$ cat src/rtl/rvc_fetch_expander.sv
// Fetch realignment buffer: turns 32-bit fetch words into a halfword stream,
// reassembles straddling 32-bit instructions and expands RV32C quadrant 0.
module rvc_fetch_expander #(
    parameter int XLEN      = 32,
    parameter int BUF_HW    = 4,
    parameter int EXPAND_Q0 = 1
) (
    input  logic                          iCLK,
    input  logic                          iRST_N,
    input  logic                          iFLUSH,
    input  logic [XLEN-1:0]               iFLUSH_PC,
    input  logic                          iF_VALID,
    input  logic [31:0]                   iF_WORD,
    output logic                          oF_READY,
    output logic                          oD_VALID,
    input  logic                          iD_READY,
    output logic [31:0]                   oD_INSTR,
    output logic [XLEN-1:0]               oD_PC,
    output logic                          oD_IS_C,
    output logic                          oD_ILLEGAL,
    output logic [$clog2(BUF_HW+1)-1:0]   oCOUNT
);
    localparam int PW = $clog2(BUF_HW);
    localparam int CW = $clog2(BUF_HW + 1);
    localparam logic [CW-1:0] READY_MAX = CW'(BUF_HW - 2);

    logic [15:0]     hwBuf [BUF_HW];
    logic [PW-1:0]   headReg, headNext, tailReg, tailNext;
    logic [CW-1:0]   countReg, countNext;
    logic [XLEN-1:0] pcReg, pcNext;
    logic            skipReg, skipNext;

    logic [15:0]     hwLo, hwHi;
    logic            isC, doPush, doPop;
    logic [CW-1:0]   need, pushAmt, popAmt;
    logic [PW-1:0]   headPlus1, tailPlus1;

    assign headPlus1 = headReg + PW'(1);
    assign tailPlus1 = tailReg + PW'(1);
    assign hwLo      = hwBuf[headReg];
    assign hwHi      = hwBuf[headPlus1];
    assign isC       = (hwLo[1:0] != 2'b11);
    assign need      = isC ? CW'(1) : CW'(2);

    // Ready looks only at the registered count, so a pop never frees space in the same cycle.
    assign oF_READY  = !iFLUSH && (countReg <= READY_MAX);
    assign oD_VALID  = (countReg >= need);
    assign doPush    = iF_VALID && oF_READY;
    assign doPop     = oD_VALID && iD_READY && !iFLUSH;
    assign pushAmt   = !doPush ? CW'(0) : (skipReg ? CW'(1) : CW'(2));
    assign popAmt    = doPop ? need : CW'(0);

    assign oD_PC     = pcReg;
    assign oCOUNT    = countReg;

    always_comb begin
        headNext  = headReg;
        tailNext  = tailReg;
        countNext = countReg;
        pcNext    = pcReg;
        skipNext  = skipReg;
        if (iFLUSH) begin
            headNext  = '0;
            tailNext  = '0;
            countNext = '0;
            pcNext    = iFLUSH_PC & ~XLEN'(1);
            skipNext  = iFLUSH_PC[1];
        end else begin
            countNext = countReg + pushAmt - popAmt;
            if (doPush) begin
                tailNext = skipReg ? tailPlus1 : tailReg + PW'(2);
                skipNext = 1'b0;
            end
            if (doPop) begin
                headNext = headReg + PW'(need);
                pcNext   = pcReg + (isC ? XLEN'(2) : XLEN'(4));
            end
        end
    end

    always_ff @(posedge iCLK or negedge iRST_N) begin
        if (!iRST_N) begin
            headReg  <= '0;
            tailReg  <= '0;
            countReg <= '0;
            pcReg    <= '0;
            skipReg  <= 1'b0;
        end else begin
            headReg  <= headNext;
            tailReg  <= tailNext;
            countReg <= countNext;
            pcReg    <= pcNext;
            skipReg  <= skipNext;
        end
    end

    // Halfword storage carries no reset: entries are only read once count covers them.
    always_ff @(posedge iCLK) begin
        if (doPush) begin
            if (skipReg) begin
                hwBuf[tailReg] <= iF_WORD[31:16];
            end else begin
                hwBuf[tailReg]   <= iF_WORD[15:0];
                hwBuf[tailPlus1] <= iF_WORD[31:16];
            end
        end
    end

    logic [2:0] func3;
    logic [4:0] rdP, rs1P;
    logic [9:0] imm10;
    logic [6:0] off7;

    always_comb begin
        func3      = hwLo[15:13];
        rdP        = {2'b01, hwLo[4:2]};
        rs1P       = {2'b01, hwLo[9:7]};
        imm10      = {hwLo[10:7], hwLo[12:11], hwLo[5], hwLo[6], 2'b00};
        off7       = {hwLo[5], hwLo[12:10], hwLo[6], 2'b00};
        oD_INSTR   = {16'h0, hwLo};
        oD_IS_C    = 1'b1;
        oD_ILLEGAL = 1'b0;
        if (!isC) begin
            oD_INSTR = {hwHi, hwLo};
            oD_IS_C  = 1'b0;
        end else if ((EXPAND_Q0 != 0) && (hwLo[1:0] == 2'b00)) begin
            case (func3)
                3'b000: begin
                    oD_INSTR   = {2'b00, imm10, 5'd2, 3'b000, rdP, 7'h13};
                    oD_ILLEGAL = (imm10 == 10'd0);
                end
                3'b010:  oD_INSTR = {5'b0, off7, rs1P, 3'b010, rdP, 7'h03};
                3'b110:  oD_INSTR = {5'b0, off7[6:5], rdP, rs1P, 3'b010, off7[4:0], 7'h23};
                default: oD_ILLEGAL = 1'b1;
            endcase
        end
    end
endmodule

$ cat config.mk
export PLATFORM = ihp-sg13g2
export DESIGN_NAME = rvc_fetch_expander
export DESIGN_NICKNAME = d
export VERILOG_FILES = /design/src/rtl/rvc_fetch_expander.sv
export SDC_FILE = /design/constraint.sdc
export NUM_CORES = 1
export LEC_CHECK = 0
export ABC_AREA = 1
export BUFFER_PORTS_ARGS = -buffer_cell sg13g2_buf_4
export CAP_MARGIN = 20
export CORE_MARGIN = 18
export CORE_UTILIZATION = 55
export CTS_CLUSTER_DIAMETER = 100
export DETAILED_ROUTE_END_ITERATION = 12
export PLACE_DENSITY_LB_ADDON = 0.12
export SKIP_LAST_GASP = 1
export SYNTH_ARGS = -nofsm -noshare
export SYNTH_HDL_FRONTEND = slang
export SYNTH_SLANG_ARGS = --single-unit
$ cat constraint.sdc
create_clock -name iCLK -period 2.2 [get_ports iCLK]
set_input_delay 0 -clock iCLK [delete_from_list [all_inputs] [get_ports iCLK]]
set_output_delay 0 -clock iCLK [all_outputs]
set_load 0.02 [all_outputs]
==> results of run 1 <==
[critical path: cells and delay by family, from the launching register on]
family                 cells  cell delay (ns)
and+or+nand+nor           14             1.56
DFF                        1             0.19
AOI/OAI and AO/OA          1             0.08
buffers and inverters      3             0.31
[logic make-up (layout without fill, tap and decap cells)]
group                     after synthesis  in the layout  share of synthesized area, %
AOI/OAI and AO/OA                     273            273                          22.1
xor gates and xnor gates               15             15                          1.79
buffers and inverters                 171            458                          9.16
DFF                                   103            103                          41.4
other                                   2             65                         0.119
and+or+nand+nor                       386            386                          25.4
[final cells by class]
class	instances	area (um2)
clock inverter	9	49.0
clock buffer	17	749
tie	65	472
inverter	113	631
multi-input combinational	674	6050
sequential	103	5050
timing repair buffer	319	3810
fill	972	5060
[flip-flops by register name, indices dropped and copies added, names as in the netlist]
signal   flops
hwBuf       64
oD_PC       31
oCOUNT       3
headReg      2
tailReg      2
skipReg      1
[final timing paths]
kind	cells after the start	from	slack, ns	end
min	4	iF_WORD[6]	0.02	hwBuf[0][6]
max reg2reg	18	headReg[1]	-0.05	oD_PC[25]
max	18	headReg[1]	-0.05	oD_PC[25]
max in group asynchronous	4	iRST_N	1.39	skipReg
min in group asynchronous	2	iRST_N	0.27	oD_PC[25]
min reg2reg	2	hwBuf[1][12]	0.31	hwBuf[1][12]
[report_power, final]
group          switching [uW]  internal, uW
clock                     578          1100
sequential                415          3540
combinational            2560          1820
total                    3560          6460
[metal layers]
metal | global-route usage, % | vias up
Metal5 | 0 | -
Metal4 | 0.251 | 6
Metal1 | - | 3873
Metal3 | 20.3 | 344
Metal2 | 31.0 | 3505
[through the flow]
step / worst slack, ns / util [%] / area (um2) / setup TNS, ns
final: -0.0492 / 76.9 / 16800 / -0.151
after global routing: -0.112 / 76.9 / 16800 / -0.975
after CTS: 0.0325 / 75.5 / 16500 / 0
after detailed placement: 0.0339 / 68.0 / 14900 / 0
after global placement: 0.101 / 68.0 / 14900 / 0
after floorplan: 0.187 / - / 12600 / 0
[layout by cell type, fill, tap and decap left out, drive strengths merged]
cell type and n:
nor3 10, dfrbpq 103, a21oi 81, a221oi 3, dlygate4sd3 52, xor2 3, nor2 96, nand3b 3
and3 3, nand2b 18, a22oi 72, tielo 1, and2 1, xnor2 12, nor4 1, nor2b 4
o21ai 97, tiehi 64, nand4 6, nand3 52, buf 284, or2 1, nand2 191, a21o 20
inv 122
[cell usage after synthesis, drive strengths merged, types with 6 or more instances]
cell type	count	area (um2)
buf	58	486
a21o	20	254
a21oi	81	735
nand3	52	472
xnor2	12	174
dfrbpq	103	5050
nand2b	18	163
a22oi	72	781
nor2	96	708
inv	113	630
nand2	191	1430
nand4	6	65.3
o21ai	97	880
nor3	10	112
[timing repair]
action                                  4_1_cts  5_1_grt
hold endpoints to repair                    100        0
endpoints found under the setup margin        0       35
hold buffers                                 52        0
setup buffers                                 0       34
resized for setup                             0       15
==> flow_metrics.env, run 1 <==
export IMPL_status="finished with violations"
export IMPL_violations="fanout limit, setup timing"
export IMPL_dr_wl_metal3_um=14900
export IMPL_drv_cap=0
export IMPL_place_gp_congestion=0.535
export IMPL_grt_pass1_vias=7347
export IMPL_drcViolationCount=0
export IMPL_grt_pass1_wl_um=49700
export IMPL_track_usage_pct=12.6
export IMPL_cp_arrival_ns=2.42
export IMPL_num_antenna_cells=0
export IMPL_ys_ff_latch=103
export IMPL_clock_sinks=103
export IMPL_setup_worst_path_end_class="register"
export IMPL_cts_tree="built"
export IMPL_core_area_um2=21900
export IMPL_die_h_um=185
export IMPL_routed_wl_metal4_um=2150
export IMPL_final_hold_viol_count=0
export IMPL_crit_slowest_cell="dfrbpq_2"
export IMPL_start_kind="register"
export IMPL_ys_flop_type="dfrbpq_1"
export IMPL_top_layer="Metal5"
export IMPL_skew_ns=0.00744
export IMPL_nWellTaps=0
export IMPL_fin_ws_ns=-0.0492
export IMPL_drt_metal2_wl_um=15700
export IMPL_grt_max_degree=17
export IMPL_clk_pin_slew_worst_paths_ns=0.03
export IMPL_netlist_instances=950
export IMPL_antenna_found_initial=0
export IMPL_clk_path_buf_depth=2
export IMPL_drv_fanout=1
export IMPL_path_class="reg2reg"
export IMPL_via_per_inst=5.94
export IMPL_area_growth_pct=37.9
export IMPL_holdCritPathClass="in2reg"
export IMPL_p_per_area_nw_per_um2=596
export IMPL_wl_per_cell_um=25.2
export IMPL_min_period_ns=2.25
export IMPL_whs_ns=0.0179
export IMPL_peakVddDrop_v=0.0145
export IMPL_slew_viol_final=0
export IMPL_ys_types=32
export IMPL_numCtsBuffers=17
export IMPL_fmax_mhz=445
export IMPL_timing_final_crit_share_pct=102
export IMPL_fin_total_pwr_uw=10000
export IMPL_drt_wl_total_um=32800
export IMPL_maxSlewHeadroom_pct=80.1
export IMPL_drt_first_pass_iters=5
export IMPL_port_buffers=137
export IMPL_pin_count=140
export IMPL_ys_warn_count=1
export IMPL_cp_common_cell="nand2_2"
export IMPL_crit_fanout=7
export IMPL_cts_max_level=4
export IMPL_final_cells=1300
export IMPL_seq_area_frac_synth_pct=41.4
export IMPL_num_vias=7728
export IMPL_finalSetupViolations=5
export IMPL_dpl_cell_count=1188
export IMPL_syn_area_um2=12200
export IMPL_crit_path_max_incr_delay_ns=0.19
export IMPL_die_area_um2=34200
export IMPL_clock_latency_ns=0.30
export IMPL_cp_cell_sequence="buf_8 -> nand2_1 -> nand2_2 -> nand2_2 -> nand2_2 -> nand2_2 -> nand2_2 -> nand4_1 -> nor3_2 -> nand4_1 -> nor3_2 -> nand4_1 -> buf_2 -> buf_1 -> nor2_2 -> nand3_1 -> or2_1 -> a22oi_1"
export IMPL_tightest_slew_ns=0.500
export IMPL_critPathRequiredTime_ns=2.37
export IMPL_grt_overflow=0
export IMPL_die_width_um=185
export IMPL_hpwlAfterDp_um=24700
export IMPL_initial_utilization_pct=55.7
export IMPL_rsz0062_at_grt="yes"
export IMPL_synth_area_per_cell_um2=12.8
export IMPL_drtIter0Drc=633
export IMPL_fin_nets=1362
export IMPL_cts_root_buf="buf_8"
export IMPL_drive_gt1_share_pct=15.0
export IMPL_rows=39
export IMPL_ant_nets=0
export IMPL_leakage_uw=0.446
(Power assumes the default switching activity.)
==> run 2, diff against run 1 <==
--- a/config.mk
+++ b/config.mk
@@ -8,8 +8,10 @@
 export ABC_AREA = 1
 export BUFFER_PORTS_ARGS = -buffer_cell sg13g2_buf_4
 export CAP_MARGIN = 20
+export CELL_PAD_IN_SITES_DETAIL_PLACEMENT = 1
+export CELL_PAD_IN_SITES_GLOBAL_PLACEMENT = 2
 export CORE_MARGIN = 18
-export CORE_UTILIZATION = 55
+export CORE_UTILIZATION = 35
 export CTS_CLUSTER_DIAMETER = 100
 export DETAILED_ROUTE_END_ITERATION = 12
 export PLACE_DENSITY_LB_ADDON = 0.12
==> flow_metrics.env, run 2 (synthesis results as in run 1) <==
export IMPL_cts_max_level=4
export IMPL_largest_reg_flops=64
export IMPL_antenna_found_initial=0
export IMPL_cp_cell_sequence="inv_8 -> nand2_2 -> nand2_2 -> nand2_2 -> nand2_2 -> nand2_2 -> nand2_2 -> nand4_1 -> nor3_2 -> nand4_1 -> nor3_2 -> nand4_1 -> buf_2 -> nor3_2 -> buf_1 -> nand4_1 -> buf_1 -> nand3_1 -> nand2_1"
export IMPL_fmax_mhz=463
export IMPL_peakVddDrop_v=0.0103
export IMPL_final_cell_mix="nand2_1 (171), buf_4 (139), inv_1 (119)"
export IMPL_grt_pass1_wl_um=55200
export IMPL_slew_viol_final=0
export IMPL_r2r_slack_ns=0.04
export IMPL_holdCritPathClass="in2reg"
export IMPL_cts_root_buf="buf_8"
export IMPL_hp_start="iF_WORD[10]"
export IMPL_min_period_ns=2.16
export IMPL_r2r_cells=19
export IMPL_violations="fanout limit"
export IMPL_fin_total_pwr_uw=10100
export IMPL_maxSlewHeadroom_pct=86.4
export IMPL_finalSetupViolations=0
export IMPL_cp_arrival_ns=2.34
export IMPL_cts_tree="built"
export IMPL_rsz0062_at_grt="yes"
export IMPL_core_area_um2=34500
export IMPL_num_antenna_cells=0
export IMPL_drive_gt1_share_pct=16.9
export IMPL_numCtsBuffers=17
export IMPL_pin_count=140
export IMPL_min_to="hwBuf[0][10]"
export IMPL_hpwlAfterDp_um=29400
export IMPL_largest_register="hwBuf"
export IMPL_drt_first_pass_iters=4
export IMPL_crit_path_max_incr_delay_ns=0.24
export IMPL_ant_nets=0
export IMPL_clk_pin_slew_worst_paths_ns=0.03
export IMPL_p_per_area_nw_per_um2=604
export IMPL_grt_pass1_vias=7991
export IMPL_initial_utilization_pct=35.3
export IMPL_rows=49
export IMPL_path_class="reg2reg"
export IMPL_crit_fanout=7
export IMPL_drv_cap=0
export IMPL_r2r_end="oD_PC[28]"
export IMPL_clock_latency_ns=0.30
export IMPL_stdcell_area_um2=16700
export IMPL_clock_sinks=103
export IMPL_tightest_slew_ns=0.340
export IMPL_drt_wl_total_um=36700
export IMPL_die_h_um=223
export IMPL_layout_commonest_cell="nand2_1"
export IMPL_p_switching_uw=3660
export IMPL_track_usage_pct=9.79
export IMPL_crit_slowest_cell="dfrbpq_2"
export IMPL_clkPwrFrac_pct=16.9
export IMPL_fillers=2507
export IMPL_die_area_um2=49500
export IMPL_grt_overflow=0
export IMPL_status="finished with violations"
export IMPL_multi_input_area_um2=6090
export IMPL_leakage_uw=1.10
export IMPL_critPathRequiredTime_ns=2.39
export IMPL_num_vias=7293
export IMPL_timing_final_crit_share_pct=98.1
export IMPL_nWellTaps=0
export IMPL_grt_max_degree=17
export IMPL_via_per_inst=5.69
export IMPL_skew_ns=0.00221
export IMPL_ff_latch_area_um2=5050
export IMPL_p_int_uw=6440
export IMPL_cp_common_cell="nand2_2"
export IMPL_drtIter0Drc=294
export IMPL_p_seq_share_pct=39.6
export IMPL_area_growth_pct=37.1
export IMPL_place_gp_congestion=0.492
export IMPL_dpl_cell_area_um2=14800
export IMPL_start_kind="register"
export IMPL_p_sw_share_pct=36.2
export IMPL_port_buffers=137
export IMPL_die_width_um=223
export IMPL_drcViolationCount=0
export IMPL_wl_per_cell_um=28.7
export IMPL_hold_depth=4
export IMPL_fin_nets=1343
export IMPL_drv_fanout=1
export IMPL_r2r_start="headReg[1]"
export IMPL_setup_worst_path_end_class="register"
export IMPL_clk_path_buf_depth=2
export IMPL_final_hold_viol_count=0
export IMPL_combPwrFrac_pct=43.5
[run 2: worst max path at each step]
stage | endpoint | start | cells after the start
2_1_floorplan | oD_PC[29] | headReg[1] | 20
3_3_place_gp | oD_PC[29] | headReg[1] | 17
3_5_place_dp | oD_PC[29] | headReg[1] | 17
4_1_cts | oD_ILLEGAL | headReg[1] | 13
5_1_grt | oD_PC[28] | headReg[1] | 19
6_report | oD_PC[28] | headReg[1] | 19
[run 2: routing by layer]
layer	vias to the layer above	part of all wire [%]	wire, um	track usage [%]
Metal2	3385	48	17800	21.6
Metal4	0	1.3	478	0
Metal5	-	0	0	0
Metal1	3829	-	-	-
Metal3	79	50	18500	17.9
[run 2: area by class of cell]
type	instances	area share, %
clock buffers	17	4.49
clock inverters	9	0.293
inverters	113	3.80
multi-input cells	674	36.5
flip-flops and latches	103	30.2
tie cells	65	2.82
repair buffers	300	21.9
[run 2: repair_timing]
action | in CTS | in global routing
endpoints found under the setup margin | 13 | 34
setup buffers | 3 | 17
gates resized for setup | 7 | 32
hold buffers | 49 | 0
pin swaps | 2 | 9
endpoints found under the hold margin | 102 | 0
[run 2: power groups by stage]
stage          clock, uW  combinational (uW)  sequential (uW)
3_3_place_gp           0                4220             4020
2_1_floorplan          0                2310             3910
5_1_grt             1800                4860             4080
4_1_cts             1730                4340             4000
6_report            1700                4390             4000
3_5_place_dp           0                4250             4020
[run 2: worst max-delay path: cells and delay by family (launching register included)]
family	cells	cell delay (ns)
and+or+nand+nor	15	1.41
buffers and inverters	4	0.38
DFF	1	0.24
[run 2: stage by stage]
stage	TNS, ns	hold WS, ns	std cells	util (%)	worst slack [ns]
2_1_floorplan	0	0.0970	1013	-	0.187
3_3_place_gp	0	0.174	1186	43.0	0.0432
3_5_place_dp	-0.168	0.171	1186	43.0	-0.0679
4_1_cts	-0.00296	0.00558	1264	47.8	-0.00296
5_1_grt	-0.809	0.00265	1281	48.4	-0.120
6_report	0	0.0120	1281	48.4	0.0407
==> run 3, diff against run 2 <==
--- a/config.mk
+++ b/config.mk
@@ -10,6 +10,7 @@
 export CAP_MARGIN = 20
 export CELL_PAD_IN_SITES_DETAIL_PLACEMENT = 1
 export CELL_PAD_IN_SITES_GLOBAL_PLACEMENT = 2
+export CORE_ASPECT_RATIO = 0.6
 export CORE_MARGIN = 18
 export CORE_UTILIZATION = 35
 export CTS_CLUSTER_DIAMETER = 100
==> flow_metrics.env, run 3 (synthesis results as in run 1) <==
export IMPL_r2r_slack_ns=0.005
export IMPL_via_per_inst=5.79
export IMPL_final_hold_viol_count=0
export IMPL_r2r_start="headReg[1]"
export IMPL_die_area_um2=50000
export IMPL_clock_latency_ns=0.30
export IMPL_cp_common_cell="nand2_2"
export IMPL_maxSlewHeadroom_pct=83.5
export IMPL_hp_start="iFLUSH"
export IMPL_skew_ns=0.00911
export IMPL_start_kind="register"
export IMPL_p_per_area_nw_per_um2=610
export IMPL_place_gp_congestion=0.477
export IMPL_grt_pass1_wl_um=59600
export IMPL_drt_wl_total_um=40900
export IMPL_status="finished with violations"
export IMPL_wl_per_cell_um=31.7
export IMPL_tightest_slew_ns=0.413
export IMPL_fmax_mhz=456
export IMPL_crit_buf_inv=4
export IMPL_critPathRequiredTime_ns=2.37
export IMPL_dpl_cell_area_um2=14900
export IMPL_fin_nets=1354
export IMPL_hold_depth=4
export IMPL_cp_cell_sequence="inv_8 -> nand2_2 -> nand2_2 -> nand2_2 -> nand2_2 -> nand2_2 -> nand2_2 -> nand4_1 -> nor3_2 -> nand4_1 -> buf_2 -> nor3_2 -> nand4_1 -> buf_1 -> buf_2 -> nor2_2 -> nand3_1 -> xor2_1 -> o21ai_1"
export IMPL_layout_commonest_cell="nand2_1"
export IMPL_core_area_um2=33600
export IMPL_grt_overflow=0
export IMPL_antenna_found_initial=0
export IMPL_finalSetupViolations=0
export IMPL_cp_top_family="simple AND/OR/NAND/NOR gates"
export IMPL_setup_worst_path_end_class="register"
export IMPL_min_to="oCOUNT[1]"
export IMPL_clock_sinks=103
export IMPL_largest_register="hwBuf"
export IMPL_ant_nets=0
export IMPL_track_usage_pct=10.6
export IMPL_clk_path_buf_depth=2
export IMPL_drv_cap=0
export IMPL_die_width_um=277
export IMPL_numCtsBuffers=17
export IMPL_fin_tns_setup_ns=0
export IMPL_drcViolationCount=0
export IMPL_drtIter0Drc=283
export IMPL_drive_gt1_share_pct=17.7
export IMPL_r2r_end="oD_PC[24]"
export IMPL_rsz0062_at_grt="yes"
export IMPL_largest_reg_flops=64
export IMPL_crit_slowest_cell="dfrbpq_2"
export IMPL_crit_fanout=6
export IMPL_num_antenna_cells=0
export IMPL_hpwlAfterDp_um=32800
export IMPL_grt_pass1_vias=8178
export IMPL_cts_max_level=4
export IMPL_leakage_uw=1.03
export IMPL_worst_path_stages=19
export IMPL_pin_count=140
export IMPL_holdCritPathClass="in2reg"
export IMPL_clk_pin_slew_worst_paths_ns=0.03
export IMPL_nWellTaps=0
export IMPL_violations="fanout limit"
export IMPL_cp_arrival_ns=2.37
export IMPL_peakVddDrop_v=0.0199
export IMPL_drv_fanout=1
export IMPL_initial_utilization_pct=36.2
export IMPL_stdcell_area_um2=16900
export IMPL_min_period_ns=2.20
export IMPL_slew_viol_final=0
export IMPL_cts_tree="built"
export IMPL_area_growth_pct=38.9
export IMPL_path_class="reg2reg"
export IMPL_final_cell_mix="nand2_1 (165), buf_4 (141), inv_1 (119)"
export IMPL_rows=37
export IMPL_r2r_cells=19
export IMPL_timing_final_crit_share_pct=99.8
export IMPL_drt_first_pass_iters=4
export IMPL_port_buffers=137
export IMPL_die_h_um=181
export IMPL_crit_path_max_incr_delay_ns=0.24
export IMPL_grt_max_degree=17
export IMPL_num_vias=7478
export IMPL_cts_root_buf="buf_8"
==> run 3: cell types whose count changed in the layout (fill, tap and decap cells not counted), sizes merged <==
| cell | previous run | this run |
|---|---|---|
| buf | 268 | 276 |
| dlygate4sd3 | 49 | 52 |
==> run 3: layer usage <==
metal | global-route usage [%] | vias up | routed length, um
Metal5 | 0.124 | - | 295
Metal1 | - | 3843 | -
Metal4 | 0 | 10 | 355
Metal2 | 20.5 | 3537 | 17900
Metal3 | 21.5 | 88 | 22400
==> run 3: per-stage QoR <==
step	setup WS (ns)	utilization, %	std cells	hold WS, ns	power [uW]
floorplan	0.187	-	1013	0.0970	6220
global placement	0.0220	44.2	1184	0.176	8340
detailed placement	-0.144	44.2	1184	0.176	8390
CTS	0.00523	49.2	1264	0.00346	10200
global route	-0.194	50.3	1292	0.0283	11000
finish	0.00497	50.3	1292	0.0247	10300
==> run 3: repair_timing <==
action,in CTS,in global routing
endpoints found under the hold margin,95,1
pin swaps,2,15
endpoints found under the setup margin,36,66
hold buffers,51,1
gates resized for setup,10,42
setup buffers,3,27
==> run 3: tightest hold or removal path, stage by stage <==
cell,delay (ns)
buf_4,0.07
inv_1,0.12
nand2_1,0.07
a21oi_1,0.03
==> run 3: layout make-up <==
cell class	instances	area, um2
Clock buffer	17	749
Clock inverter	9	49.0
Fill cell	2456	16700
Inverter	113	631
Multi-Input combinational cell	674	6120
Sequential cell	103	5050
Tie cell	65	472
Timing Repair Buffer	311	3860
==> run 3: how the worst max path moves through the flow <==
| stage | start | endpoint | slack (ns) |
|---|---|---|---|
| after floorplan | headReg[1] | oD_PC[29] | 0.19 |
| after global placement | headReg[1] | oD_PC[25] | 0.02 |
| after detailed placement | headReg[1] | oD_PC[29] | -0.14 |
| after CTS | headReg[1] | oD_ILLEGAL | 0.005 |
| after global routing | headReg[1] | oD_PC[24] | -0.19 |
| final | headReg[1] | oD_PC[24] | 0.005 |
==> run 3: power by group <==
part	total (uW)	switching, uW	internal [uW]
clock	1710	612	1100
sequential	4090	557	3540
combinational	4530	2670	1850
total	10300	3840	6490
